[config.mk]
export PLATFORM = ihp-sg13g2
export DESIGN_NAME = pc_ctrl_flat
export DESIGN_NICKNAME = d
export VERILOG_FILES = /design/src/rtl/pc_ctrl_if.sv /design/src/rtl/pc_ctrl.sv /design/src/flat_wrapper.sv
export SDC_FILE = /design/constraint.sdc
export NUM_CORES = 1
export LEC_CHECK = 0
export ABC_AREA = 1
export BUFFER_PORTS_ARGS = -buffer_cell sg13g2_buf_2
export CAP_MARGIN = 10
export CORE_MARGIN = 20
export CORE_UTILIZATION = 60
export DETAILED_ROUTE_END_ITERATION = 8
export HOLD_SLACK_MARGIN = 0.08
export PLACE_DENSITY = 0.82
export REMOVE_ABC_BUFFERS = 1
export SKIP_CTS_REPAIR_TIMING = 1
export SKIP_LAST_GASP = 1
export SYNTH_ARGS = -nofsm -noshare
export SYNTH_HDL_FRONTEND = slang
export SYNTH_SLANG_ARGS = --single-unit
[constraint.sdc]
create_clock -name clk -period 1.8 [get_ports clk]
set_clock_uncertainty 0.15 [all_clocks]
set_input_delay 0.09 -clock clk [delete_from_list [all_inputs] [get_ports clk]]
set_output_delay 0.09 -clock clk [all_outputs]
set_load 0.005 [all_outputs]
[src/rtl/pc_ctrl_if.sv]
// Instruction-control bundle between decode/ALU and the next-PC stage.
// Master drives instruction and LUT-load fields; slave returns fetch address and status.
interface pc_ctrl_if #(
    parameter int PC_W      = 10,
    parameter int LUT_DEPTH = 16,
    parameter int CNT_W     = 16
) ();
    localparam int IDX_W = (LUT_DEPTH > 1) ? $clog2(LUT_DEPTH) : 1;

    logic             start;
    logic             stall_i;
    logic             halt_i;
    logic             branch_en;
    logic             branch_type;
    logic             equal_i;
    logic [IDX_W-1:0] target_idx;
    logic             lut_we;
    logic [IDX_W-1:0] lut_waddr;
    logic [PC_W-1:0]  lut_wdata;
    logic [PC_W-1:0]  pc_o;
    logic             valid_o;
    logic             taken_o;
    logic             done_o;
    logic [CNT_W-1:0] instr_cnt_o;

    modport master (
        output start, stall_i, halt_i, branch_en, branch_type, equal_i, target_idx,
        output lut_we, lut_waddr, lut_wdata,
        input  pc_o, valid_o, taken_o, done_o, instr_cnt_o
    );

    modport slave (
        input  start, stall_i, halt_i, branch_en, branch_type, equal_i, target_idx,
        input  lut_we, lut_waddr, lut_wdata,
        output pc_o, valid_o, taken_o, done_o, instr_cnt_o
    );
endinterface

[src/rtl/pc_ctrl.sv]
// Next-PC stage: sequencing, BNE/BEQ resolution via target LUT, HALT, retire counter.
// All outputs registered, one cycle after the decision; stall_i holds the PC with no retire.
module pc_ctrl #(
    parameter int              PC_W      = 10,
    parameter int              LUT_DEPTH = 16,
    parameter logic [PC_W-1:0] START_PC  = '0,
    parameter int              CNT_W     = 16
) (
    input  logic      clk,
    input  logic      rst_n,
    pc_ctrl_if.slave  bus
);
    localparam int IDX_W = (LUT_DEPTH > 1) ? $clog2(LUT_DEPTH) : 1;

    typedef enum logic [1:0] {
        IDLE  = 2'd0,
        RUN   = 2'd1,
        FLUSH = 2'd2,
        DONE  = 2'd3
    } state_t;

    state_t           r_state;
    logic [PC_W-1:0]  r_pc;
    logic             r_valid;
    logic             r_taken;
    logic             r_done;
    logic [CNT_W-1:0] r_cnt;
    logic [PC_W-1:0]  r_lut [LUT_DEPTH];

    logic             w_br_taken;
    logic [PC_W-1:0]  w_target;
    logic [CNT_W-1:0] w_cnt_inc;

    // BNE (type 0) takes on inequality, BEQ (type 1) on equality.
    assign w_br_taken = bus.branch_en && (bus.branch_type ? bus.equal_i : !bus.equal_i);
    assign w_target   = r_lut[bus.target_idx];
    assign w_cnt_inc  = (r_cnt == {CNT_W{1'b1}}) ? r_cnt : r_cnt + 1'b1;

    // Write lands at the edge, so a same-cycle branch still sees the old entry.
    always_ff @(posedge clk or negedge rst_n) begin
        if (!rst_n) begin
            for (int i = 0; i < LUT_DEPTH; i++) begin
                r_lut[i] <= '0;
            end
        end else if (bus.lut_we) begin
            r_lut[bus.lut_waddr] <= bus.lut_wdata;
        end
    end

    always_ff @(posedge clk or negedge rst_n) begin
        if (!rst_n) begin
            r_state <= IDLE;
            r_pc    <= '0;
            r_valid <= 1'b0;
            r_taken <= 1'b0;
            r_done  <= 1'b0;
            r_cnt   <= '0;
        end else begin
            r_taken <= 1'b0;
            case (r_state)
                IDLE: begin
                    if (bus.start) begin
                        r_state <= RUN;
                        r_pc    <= START_PC;
                        r_cnt   <= '0;
                        r_valid <= 1'b1;
                    end
                end
                RUN: begin
                    if (!bus.stall_i) begin
                        r_cnt <= w_cnt_inc;
                        if (bus.halt_i) begin
                            r_state <= DONE;
                            r_valid <= 1'b0;
                            r_done  <= 1'b1;
                        end else if (w_br_taken) begin
                            r_state <= FLUSH;
                            r_pc    <= w_target;
                            r_valid <= 1'b0;
                            r_taken <= 1'b1;
                        end else begin
                            r_pc <= r_pc + 1'b1;
                        end
                    end
                end
                FLUSH: begin
                    r_state <= RUN;
                    r_valid <= 1'b1;
                end
                DONE: begin
                    if (bus.start) begin
                        r_state <= RUN;
                        r_pc    <= START_PC;
                        r_cnt   <= '0;
                        r_valid <= 1'b1;
                        r_done  <= 1'b0;
                    end
                end
                default: begin
                    r_state <= IDLE;
                    r_valid <= 1'b0;
                    r_done  <= 1'b0;
                end
            endcase
        end
    end

    assign bus.pc_o        = r_pc;
    assign bus.valid_o     = r_valid;
    assign bus.taken_o     = r_taken;
    assign bus.done_o      = r_done;
    assign bus.instr_cnt_o = r_cnt;
endmodule
[src/flat_wrapper.sv]
// flat-port wrapper written by rule: the top's interface ports become plain ports
module pc_ctrl_flat 
#(
    parameter int              PC_W      = 10,
    parameter int              LUT_DEPTH = 16,
    parameter logic [PC_W-1:0] START_PC  = '0,
    parameter int              CNT_W     = 16
)
  (clk, rst_n, bus_start, bus_stall_i, bus_halt_i, bus_branch_en, bus_branch_type, bus_equal_i, bus_target_idx, bus_lut_we, bus_lut_waddr, bus_lut_wdata, bus_pc_o, bus_valid_o, bus_taken_o, bus_done_o, bus_instr_cnt_o);
  pc_ctrl_if #(.PC_W(PC_W), .LUT_DEPTH(LUT_DEPTH), .CNT_W(CNT_W)) bus_i ();
  input  logic clk;
  input  logic rst_n;
  input wire logic [$bits(bus_i.start)-1:0] bus_start;
  input wire logic [$bits(bus_i.stall_i)-1:0] bus_stall_i;
  input wire logic [$bits(bus_i.halt_i)-1:0] bus_halt_i;
  input wire logic [$bits(bus_i.branch_en)-1:0] bus_branch_en;
  input wire logic [$bits(bus_i.branch_type)-1:0] bus_branch_type;
  input wire logic [$bits(bus_i.equal_i)-1:0] bus_equal_i;
  input wire logic [$bits(bus_i.target_idx)-1:0] bus_target_idx;
  input wire logic [$bits(bus_i.lut_we)-1:0] bus_lut_we;
  input wire logic [$bits(bus_i.lut_waddr)-1:0] bus_lut_waddr;
  input wire logic [$bits(bus_i.lut_wdata)-1:0] bus_lut_wdata;
  output wire logic [$bits(bus_i.pc_o)-1:0] bus_pc_o;
  output wire logic [$bits(bus_i.valid_o)-1:0] bus_valid_o;
  output wire logic [$bits(bus_i.taken_o)-1:0] bus_taken_o;
  output wire logic [$bits(bus_i.done_o)-1:0] bus_done_o;
  output wire logic [$bits(bus_i.instr_cnt_o)-1:0] bus_instr_cnt_o;
  assign bus_i.start = bus_start;
  assign bus_i.stall_i = bus_stall_i;
  assign bus_i.halt_i = bus_halt_i;
  assign bus_i.branch_en = bus_branch_en;
  assign bus_i.branch_type = bus_branch_type;
  assign bus_i.equal_i = bus_equal_i;
  assign bus_i.target_idx = bus_target_idx;
  assign bus_i.lut_we = bus_lut_we;
  assign bus_i.lut_waddr = bus_lut_waddr;
  assign bus_i.lut_wdata = bus_lut_wdata;
  assign bus_pc_o = bus_i.pc_o;
  assign bus_valid_o = bus_i.valid_o;
  assign bus_taken_o = bus_i.taken_o;
  assign bus_done_o = bus_i.done_o;
  assign bus_instr_cnt_o = bus_i.instr_cnt_o;
  pc_ctrl #(.PC_W(PC_W), .LUT_DEPTH(LUT_DEPTH), .START_PC(START_PC), .CNT_W(CNT_W)) u_core (.clk(clk), .rst_n(rst_n), .bus(bus_i));
endmodule
[After elaboration in Yosys (flattened, before gate mapping)]
Index checks and enable logic that the tools add are counted.
Storage, ports and cells
  register bits after elaboration: 191
  output and inout bits: 29
Operators by class
  eq/ne operators: 11
  multiplexer cells: 34
  bitwise logic cells: 2
  $add $sub $neg: 2
  $lt $le $gt $ge: 3
  reductions and logical operators: 11
Operators with widths (count)
  $bwmux W160: 1
  $mux W10: 7
  $mux W16: 3
  $bmux W10 S4: 1
  $demux W10 S4: 1
  $pmux W16 S2: 1
  $pmux W10 S2: 1
  $add A16 B1 Y16 const B: 1
  $eq A16 B16 Y1 const B: 1
  $mux W1: 12
  $reduce_and A4 Y1: 3
  $add A10 B1 Y10 const B: 1
  $ge A5 B5 Y1 const B: 2
  $ne A2 B2 Y1 const B: 5
  $not A4 Y5: 2
  $mux W2: 4
  $pmux W2 S3: 1
  $lt A5 B1 Y1 const B: 1
  $eq A2 B2 Y1 const B: 2
  $reduce_bool A2 Y1: 2
  $ne A3 B2 Y1 const B: 1
  $pmux W1 S3: 1
  $reduce_and A3 Y1: 1
  $eq A2 B1 Y1 const B: 1
  6 further kinds: 7

[Longest topological paths before layout]
Gate-level depths: netlist (run 1).
  depth in word-level cells: 8
  gate-level depth with buffers: 12
  mapped depth without buffers: 12

[Least setup slack after synthesis (run 1)]
OpenSTA, ideal clock, no wires.
  path type: flip-flop to flip-flop
  start: register u_core.r_cnt[0], in the netlist u_core.bus.instr_cnt_o[0]
  end: register u_core.r_cnt[5], in the netlist u_core.bus.instr_cnt_o[5]
  required time: 1532 ps
  slack: 202 ps
  buffers on the path: 2
  arrival time: 1330 ps
  cell stages (with the launch flop): 13
  cell sequence: dfrbpq_1 > nand2_2 > nor3_2 > nand4_1 > nor3_2 > nand4_1 > nor3_2 > nand3_1 > buf_4 > nand2_2 > buf_8 > nand2_1 > nand2_1
Between the ends
  word-level cells in the longest chain between the ends: 4
Ends and longest elaborated chain
  from (decl): line pc_ctrl.sv:27  | logic [CNT_W-1:0] r_cnt;
  from (signal assigned): line pc_ctrl.sv:71  | r_cnt <= w_cnt_inc;
  $add A16 B1 Y16: line pc_ctrl.sv:37  | assign w_cnt_inc = (r_cnt == {CNT_W{1'b1}}) ? r_cnt : r_cnt + 1'b1;
  $mux W16: line pc_ctrl.sv:37
  $mux W16: line pc_ctrl.sv:70  | if (!bus.stall_i) begin
  $pmux W16 S2: line pc_ctrl.sv:60  | case (r_state)
Parallel ways exist; a longest one is shown, timed or not. The select of a mux whose other input is x is not followed.
A chain may end at the register's enable or synchronous reset.

[Worst setup path in the final report (run 1)]
  start: register u_core.r_cnt[0], in the netlist u_core.bus.instr_cnt_o[0]
  end: register u_core.r_cnt[0], in the netlist u_core.bus.instr_cnt_o[0]
The elaborated chain is that of the path after synthesis.

==> flow_summary.toml, run 1 <==
[run_status]
status = "complete, but fails checks"
violations = "fanout limit, setup timing"

[synthesis]
synth_area_sq_mm = 0.0171
synth_area_leaders = "dfrbpq_1 55%, o21ai_1 11%, nand2_1 8.7%"
synth_top_area_cell = "dfrbpq_1"
yosys.area.top_type_share_pct = 54.6
synth.yosys.seq_area_share_pct = 54.6
synth_warnings = 1
avgSynthCellArea_sq_um = 15.0
synth_cells = 1146
synth_cell_types = 23
ys_ff_latch = 191

[layout]
syn_to_final_growth_pct = 18.0
antenna_cells = 0
drive_gt1_share_pct = 10.7
design_area_sq_mm = 0.0202
final_nets = 1384
layout.cells.non_filler = 1356
final_util_pct = 72.2

[pwr]
irDropWorstVdd_mv = 7.53
p_leak_uw = 0.627
power.density_mw_per_mm2 = 637
power.total_uw = 12900

[sta]
maxSlewHeadroom_pct = 83.2
min_period_ns = 1.84
rsz0062_at_grt = "true"
fmax_ghz = 0.542
finalMaxSlewViolations = 0
layout_setup_ws_ns = -0.0446
finalHoldViolCount = 0
finalSetupViolCount = 15
drv_fanout = 1
fin_crit_sh_pct = 102
worst_slew_pin_slew_ns = 0.420
setup_tns_ns = -0.475

[grt]
grt_pass1_vias = 8192
grt_usage_pct = 10.3
overflow = 0
grt_pass1_wl_um = 53500
grt_start_max_net_pins = 17
antenna_found_initial = 0

[drt]
metal2_length_um = 17800
wl_um = 34900
drc_errors = 0
drt_iter0_drc = 462
antenna_left = 0
wire_per_inst_um = 25.7
metal3WireLength_um = 15400
dr.pass1.iters = 4
vias_per_cell = 6.32
wl_metal4_um = 1610
vias = 8575

[clock_network]
clockBufferDepth = 3
root_buffer = "buf_8"
cts_max_level = 5
cts_buffers = 49
cts_tree = "done"
clock_sinks = 191
path_clk_slew_ns = 0.03
insertion_delay_ns = 0.37

[place]
dpl_cell_area_sq_mm = 0.0182
gp_congestion = 0.544
dp_cells = 1264
dpl.hpwl_um = 24900
io_buffers = 55

[worst_setup_path]
required_ns = 1.91
regToRegSetupSlack_ns = -0.04
cp_top_family = "simple AND/OR/NAND/NOR gates"
path_class = "reg -> reg"
worst-path-max-fanout = 8
cp_cell_sequence = "nand2_2, nor3_2, nand4_1, nor3_2, nand4_1, nor3_2, nand3_1, nand2_2, buf_8, nand2_1, nand2_1"
crit_path_end_kind = "flop"
cpMostUsedCell = "nor3_2"
cpPeakStageDelay_ns = 0.20
cp-start-kind = "flop"
path_buf_inv = 1
slowest_stage = "dfrbpq_2"
worstPathArrival_ns = 1.95

[floorplanning]
coreArea_sq_mm = 0.0280
chipHeight_um = 209
taps = 0
initial_core_util_pct = 61.2
dieArea_sq_mm = 0.0437
die_x_um = 209
boundaryPins = 56
row_count = 44

[flow_run]
max_cap_violations = 0

[hold_path]
hold_path_class = "in -> reg"
[power breakdown]
part / internal [uW] / switching (uW) / total, uW
registers: 6910 / 299 / 7210
logic: 760 / 998 / 1760
clock network: 2640 / 1290 / 3930
[synthesized netlist by cell type (all sizes together)]
library cell,n
xnor2,1
a21o,3
nor2b,4
a22oi,1
nand3,133
inv,96
dfrbpq,191
nand2,207
a221oi,1
nand4,2
a21oi,62
buf,83
nor3,19
and3,1
o21ai,208
nand2b,79
nor2,55
[worst register-to-register path, stage delays in order (launching register included)]
cell,delay [ns]
dfrbpq_2,0.20
nand2_2,0.08
nor3_2,0.11
nand4_1,0.19
nor3_2,0.18
nand4_1,0.18
nor3_2,0.14
nand3_1,0.16
nand2_2,0.14
buf_8,0.12
nand2_1,0.05
nand2_1,0.03
[sequential cells by signal, indices dropped and copies added (netlist names)]
name / flops
u_core.bus.valid_o: 1
u_core.bus.pc_o: 10
u_core.bus.taken_o: 1
u_core.r_lut: 160
u_core.bus.instr_cnt_o: 16
u_core.r_state: 2
u_core.bus.done_o: 1
[through the flow]
step | setup WS (ns) | hold WS, ns
after floorplan | -0.0803 | 0.0370
after global placement | 0.103 | 0.112
after detailed placement | 0.00166 | 0.116
after CTS | -0.00747 | -0.285
after global routing | -0.165 | 0.0809
final | -0.0446 | 0.0765
[kinds of logic after synthesis]
kind of cell	Yosys count	synth area share, %
AO/OA/AOI/OAI	275	14.7
flip-flops	191	54.6
XOR/XNOR	1	0.0846
AND/OR/NAND/NOR	500	24.0
buffers and inverters	179	6.75
[cell usage in the layout (no fill, tap or decap), drive strengths merged]
cell type / n
xnor2: 1
a21o: 3
a21oi: 62
inv: 97
dfrbpq: 191
a22oi: 1
a221oi: 1
and3: 1
nand3: 133
o21ai: 208
nand2b: 79
dlygate4sd3: 24
nand4: 2
nor2: 55
nor3: 19
buf: 268
nand2: 207
nor2b: 4
[path summary, 6_finish.rpt]
path | startpoint | to | cells past startpoint
max reg2reg | u_core.bus.instr_cnt_o[0]$_DFFE_PN0P_ | u_core.bus.instr_cnt_o[0]$_DFFE_PN0P_ | 11
min in group asynchronous | rst_n | u_core.r_lut[53]$_DFFE_PN0P_ | 3
max in group asynchronous | rst_n | u_core.r_lut[69]$_DFFE_PN0P_ | 5
min reg2reg | u_core.r_lut[113]$_DFFE_PN0P_ | u_core.r_lut[113]$_DFFE_PN0P_ | 2
min | bus_branch_en | u_core.bus.pc_o[3]$_DFFE_PN0P_ | 7
max | u_core.bus.instr_cnt_o[0]$_DFFE_PN0P_ | u_core.bus.instr_cnt_o[0]$_DFFE_PN0P_ | 11
[metal layers]
layer / GRT usage [%] / up-vias / share of wire (%)
Metal1: - / 4349 / -
Metal3: 16.4 / 272 / 44
Metal5: 0 / - / 0
Metal2: 25.8 / 3954 / 51
Metal4: 0.0604 / 0 / 4.6
[area by class of cell]
class                      count  area (sq um)
clock buffer                  49          1500
clock inverter                 1          5.44
fill                        1263          7790
inverter                      96           524
multi-input combinational    776          6670
sequential                   191          9360
timing repair buffer         243          2170
(Power assumes the default switching activity.)
==> inputs of run 2 (changes only) <==
--- a/config.mk
+++ b/config.mk
@@ -7,12 +7,11 @@
 export LEC_CHECK = 0
 export ABC_AREA = 1
 export BUFFER_PORTS_ARGS = -buffer_cell sg13g2_buf_2
-export CAP_MARGIN = 10
 export CORE_MARGIN = 20
-export CORE_UTILIZATION = 60
+export CORE_UTILIZATION = 54
 export DETAILED_ROUTE_END_ITERATION = 8
 export HOLD_SLACK_MARGIN = 0.08
-export PLACE_DENSITY = 0.82
+export PLACE_DENSITY = 0.78
 export REMOVE_ABC_BUFFERS = 1
 export SKIP_CTS_REPAIR_TIMING = 1
 export SKIP_LAST_GASP = 1
==> constraint.sdc (replaced) <==
create_clock -name clk -period 1.6 [get_ports clk]
set_clock_uncertainty 0.15 [all_clocks]
set_input_delay 0.08 -clock clk [delete_from_list [all_inputs] [get_ports clk]]
set_output_delay 0.08 -clock clk [all_outputs]
set_load 0.005 [all_outputs]
==> run 2 against run 1 <==
Effect of this change:
- the flow still finishes with violations (fanout limit, setup timing)
- via count is 2.4% higher
- worst hold slack better by 0.0076 ns
- critical path depth decreased by 1
- critical path type is now in -> reg
- register-to-register slack got worse by 0.03 ns
- first-iteration DRC count increased by 23%
- routed wire length grew 3.5%
- total power rose by 13%
- die area up 8.9%
==> flow_summary.toml, run 2 (same netlist as run 1, synthesis figures left out) <==
[run_status]
status = "complete, but fails checks"
violations = "fanout limit, setup timing"

[layout]
nFillCells = 1438
final_nets = 1418
multi_input_area_sq_mm = 0.00672
final_common_cell = "o21ai_1"
layout.cells.non_filler = 1390
regMostFlops = "u_core.r_lut"
seq_area_sq_mm = 0.00936
syn_to_final_growth_pct = 22.1
antenna_cells = 0
drive_gt1_share_pct = 13.3
design_area_sq_mm = 0.0209
largest_register_ffs = 160
final_cell_mix = "208 x o21ai_1, 189 x dfrbpq_1, 188 x nand2_1"

[floorplanning]
dieArea_sq_mm = 0.0476
taps = 0
initial_core_util_pct = 55.5
boundaryPins = 56
die_x_um = 218
coreArea_sq_mm = 0.0309
row_count = 46
chipHeight_um = 218

[drt]
metal2_length_um = 19100
vias = 8783
wl_um = 36100
wire_per_inst_um = 26.0
drt_iter0_drc = 566
dr.pass1.iters = 5
vias_per_cell = 6.32
antenna_left = 0
metal3WireLength_um = 15400
wl_metal4_um = 1510
drc_errors = 0

[sta]
fin_crit_sh_pct = 107
finalHoldViolCount = 0
layout_setup_ws_ns = -0.117
maxSlewHeadroom_pct = 85.4
setup_tns_ns = -0.931
rsz0062_at_grt = "true"
drv_fanout = 1
finalMaxSlewViolations = 0
finalSetupViolCount = 18
min_period_ns = 1.72
worst_slew_pin_slew_ns = 0.366
fmax_ghz = 0.583

[grt]
overflow = 0
grt_start_max_net_pins = 17
antenna_found_initial = 0
grt_usage_pct = 9.73
grt_pass1_wl_um = 55200
grt_pass1_vias = 8442

[hold_path]
hold_path_class = "in -> reg"
hold_depth = 6

[pwr]
irDropWorstVdd_mv = 7.92
power.density_mw_per_mm2 = 698
power.total_uw = 14600
p_leak_uw = 0.780

[place]
dp_cells = 1290
dp_slack_ns = -0.0663
dpl.hpwl_um = 25700
dpl_cell_area_sq_mm = 0.0186
io_buffers = 55
gp_congestion = 0.484

[worst_setup_path]
worst-path-max-fanout = 8
crit_path_end_kind = "flop"
cpPeakStageDelay_ns = 0.44
rr_worst_depth = 11
path_class = "in -> reg"
cp-start-kind = "primary input"
cp_cell_sequence = "buf_2, inv_1, nand3_1, dlygate4sd3_1, nor2_1, buf_2, nand2_1, dlygate4sd3_1, o21ai_1, dlygate4sd3_1"
worstPathArrival_ns = 1.82
cpMostUsedCell = "dlygate4sd3_1"
required_ns = 1.70
slowest_stage = "dlygate4sd3_1"

[flow_run]
max_cap_violations = 0

[clock_network]
path_clk_slew_ns = 0.03
clockBufferDepth = 3
cts_tree = "done"
insertion_delay_ns = 0.38
cts_max_level = 5
root_buffer = "buf_8"
clock_sinks = 191
cts_buffers = 49
==> run 2: cell types whose count changed in the layout (fill, tap and decap cells not counted), moves of 4 or more <==
cell,previous run,this run
buf_1,143,129
buf_2,72,85
buf_4,1,5
buf_8,36,48
dlygate4sd3_1,24,43
nand2_1,198,188
nand2_2,9,19
==> run 2: path summary, 6_finish.rpt <==
kind                                                       start                                      to  slack, ns
setup / recovery                                bus_lut_waddr[1]            u_core.r_lut[26]$_DFFE_PN0P_      -0.12
hold / removal                                     bus_branch_en            u_core.bus.taken_o$_DFF_PN0_       0.08
setup reg to reg           u_core.bus.instr_cnt_o[1]$_DFFE_PN0P_  u_core.bus.instr_cnt_o[13]$_DFFE_PN0P_      -0.07
hold reg to reg                     u_core.r_lut[75]$_DFFE_PN0P_            u_core.r_lut[75]$_DFFE_PN0P_       0.14
max in group asynchronous                                  rst_n            u_core.r_lut[13]$_DFFE_PN0P_       0.42
min in group asynchronous                                  rst_n   u_core.bus.instr_cnt_o[0]$_DFFE_PN0P_       0.21
==> run 2: power by group <==
part	internal, uW	switching [uW]
clock network	2970	1450
registers	7770	338
logic	935	1160
total	11700	2950
==> run 2: critical path: cells and delay by family <==
kind	cells	cell delay, ns
AO/OA/AOI/OAI	1	0.04
AND/OR/NAND/NOR	3	0.24
buffers and inverters	6	1.45
==> run 2: cell type report <==
class	count	area share, %
Sequential cell	191	44.7
Multi-Input combinational cell	776	32.1
Timing Repair Buffer	277	13.5
Clock buffer	49	7.18
Inverter	96	2.50
Clock inverter	1	0.0260
==> run 2: per-stage QoR <==
step	hold WS, ns	util, %
final	0.0840	67.8
after global routing	0.0869	67.8
after CTS	-0.297	65.0
after detailed placement	0.110	60.2
after global placement	0.103	60.1
after floorplan	0.0270	-
==> run 2: per-layer routing <==
| layer | GRT usage, % | up-vias | share of wire, % |
|---|---|---|---|
| Metal3 | 15.2 | 263 | 43 |
| Metal4 | 0.0923 | 3 | 4.2 |
| Metal2 | 24.7 | 4096 | 53 |
| Metal1 | - | 4421 | - |
| Metal5 | 0 | - | 0.11 |
==> inputs of run 3 (changes only) <==
--- a/config.mk
+++ b/config.mk
@@ -13,7 +13,6 @@
 export HOLD_SLACK_MARGIN = 0.08
 export PLACE_DENSITY = 0.78
 export REMOVE_ABC_BUFFERS = 1
-export SKIP_CTS_REPAIR_TIMING = 1
 export SKIP_LAST_GASP = 1
 export SYNTH_ARGS = -nofsm -noshare
 export SYNTH_HDL_FRONTEND = slang
==> run 3 against run 2 <==
Effect of this change:
- the run still ends with fanout limit, setup timing unresolved
- critical path depth is 2 higher
- total power is 0.44% higher
- setup slack better by 0.012 ns
- clock power hardly changed
- sequential share of layout area is 0.62 points lower
- fmax is 0.71% higher
- sequential cell count stayed put
- sequential power hardly changed
- via count is 1.8% higher
- die area stayed put
- non-clock buffer count is 22 higher
- cell count is 1.6% higher
- highest routed layer unchanged
==> flow_summary.toml, run 3 (same netlist as run 1, synthesis figures left out) <==
[run_status]
status = "complete, but fails checks"
violations = "fanout limit, setup timing"

[place]
gp_congestion = 0.484
dpl.hpwl_um = 25700
dp_cells = 1290
dp_slack_ns = -0.0663
io_buffers = 55

[worst_setup_path]
path_class = "reg -> reg"
cp_top_family = "simple AND/OR/NAND/NOR gates"
cpPeakStageDelay_ns = 0.20
cp-start-kind = "flop"
required_ns = 1.71
worst-path-max-fanout = 3
slowest_stage = "nor3_2"
crit_path_end_kind = "flop"
cp_cell_sequence = "nand2_2, nor3_2, nand4_1, buf_1, nor2_2, nand3_1, nor3_2, buf_1, nor2_1, nor3_1, nand3_1, nand2_1"
worstPathArrival_ns = 1.81
path_buf_inv = 2

[sta]
min_period_ns = 1.70
finalMaxSlewViolations = 0
finalSetupViolCount = 16
worst_slew_pin_slew_ns = 0.322
maxSlewHeadroom_pct = 87.1
finalHoldViolCount = 0
fmax_ghz = 0.587
layout_setup_ws_ns = -0.105
rsz0062_at_grt = "true"
drv_fanout = 1
setup_tns_ns = -1.05
fin_crit_sh_pct = 107

[pwr]
p_leak_uw = 0.768
power.density_mw_per_mm2 = 691
irDropWorstVdd_mv = 9.34
power.total_uw = 14700

[floorplanning]
die_x_um = 218
chipHeight_um = 218
row_count = 46
initial_core_util_pct = 55.5
taps = 0
dieArea_sq_mm = 0.0476
boundaryPins = 56
coreArea_sq_mm = 0.0309

[clock_network]
insertion_delay_ns = 0.38
clockBufferDepth = 3
cts_buffers = 49
cts_tree = "done"
cts_max_level = 5
path_clk_slew_ns = 0.03
root_buffer = "buf_8"
clock_sinks = 191

[layout]
drive_gt1_share_pct = 14.0
final_common_cell = "o21ai_1"
largest_register_ffs = 160
final_cell_mix = "208 x o21ai_1, 187 x nand2_1, 187 x dfrbpq_1"
final_nets = 1440
antenna_cells = 0
regMostFlops = "u_core.r_lut"
nFillCells = 1407
syn_to_final_growth_pct = 23.9
layout.cells.non_filler = 1412

[hold_path]
hold_path_class = "in -> reg"

[drt]
drc_errors = 0
drt_iter0_drc = 501
wire_per_inst_um = 26.2
vias = 8937
wl_um = 37000
antenna_left = 0
vias_per_cell = 6.33
dr.pass1.iters = 4

[grt]
antenna_found_initial = 0
grt_pass1_wl_um = 58000
grt_pass1_vias = 8807
overflow = 0
grt_usage_pct = 10.2
grt_start_max_net_pins = 17

[flow_run]
max_cap_violations = 0
[run 3: changes by cell type in the layout (fill, tap and decap cells not counted), moves of 2 or more]
cell and change:
buf_1 +12, dlygate4sd3_1 +11, nor2_1 -5, nor2_2 +5, dfrbpq_1 -2, dfrbpq_2 +2
inv_1 -2, inv_2 +2, nor3_1 -2, nor3_2 +2
[run 3: per-layer routing]
layer   GRT usage [%]  routed length [um]  share of wire [%]
Metal5              0                  22              0.060
Metal4          0.286                1690                4.6
Metal2           26.3               19700                 53
Metal3           15.5               15600                 42
[run 3: report_power, final]
part	switching, uW	internal [uW]
Clock	1460	2970
Sequential	342	7770
Combinational	1170	973
[run 3: cell type report]
type | instances | area, sq um | share of cell area (%)
Timing Repair Buffer | 299 | 3090 | 14.5
Clock buffer | 49 | 1500 | 7.08
Multi-Input combinational cell | 776 | 6760 | 31.8
Sequential cell | 191 | 9360 | 44.1
Clock inverter | 1 | 5.44 | 0.0256
Inverter | 96 | 528 | 2.48
[run 3: final timing paths]
kind,end,slack (ns),cells after the start,start
worst max-delay path,u_core.bus.instr_cnt_o[12]$_DFFE_PN0P_,-0.10,12,u_core.bus.instr_cnt_o[1]$_DFFE_PN0P_
max in group asynchronous,u_core.r_lut[13]$_DFFE_PN0P_,0.41,6,rst_n
worst min-delay path,u_core.r_lut[69]$_DFFE_PN0P_,0.11,4,bus_lut_wdata[9]
worst max register to register,u_core.bus.instr_cnt_o[12]$_DFFE_PN0P_,-0.10,12,u_core.bus.instr_cnt_o[1]$_DFFE_PN0P_
min in group asynchronous,u_core.bus.instr_cnt_o[1]$_DFFE_PN0P_,0.21,2,rst_n
worst min register to register,u_core.r_lut[75]$_DFFE_PN0P_,0.14,2,u_core.r_lut[75]$_DFFE_PN0P_
[run 3: stage by stage]
stage	hold slack, ns	cell area, sq um	utilization [%]
after global placement	0.103	18600	60.1
after floorplan	0.0270	16500	-
after CTS	0.0852	21100	68.3
after global routing	0.0893	21300	68.8
final	0.110	21300	68.8
after detailed placement	0.110	18600	60.2
[run 3: tightest hold or removal path, delay by kind of cell]
family	cells	cell delay (ns)
compound gates	1	0.04
simple gates	1	0.04
buf+inv	2	0.44
[run 3: repair_timing]
action / in CTS / in global routing
endpoints found under the hold margin: 156 / 0
hold buffers: 54 / 0
resized for setup: 11 / 30
setup buffers: 10 / 8
setup endpoints to repair: 17 / 49
pin swaps: 1 / 6
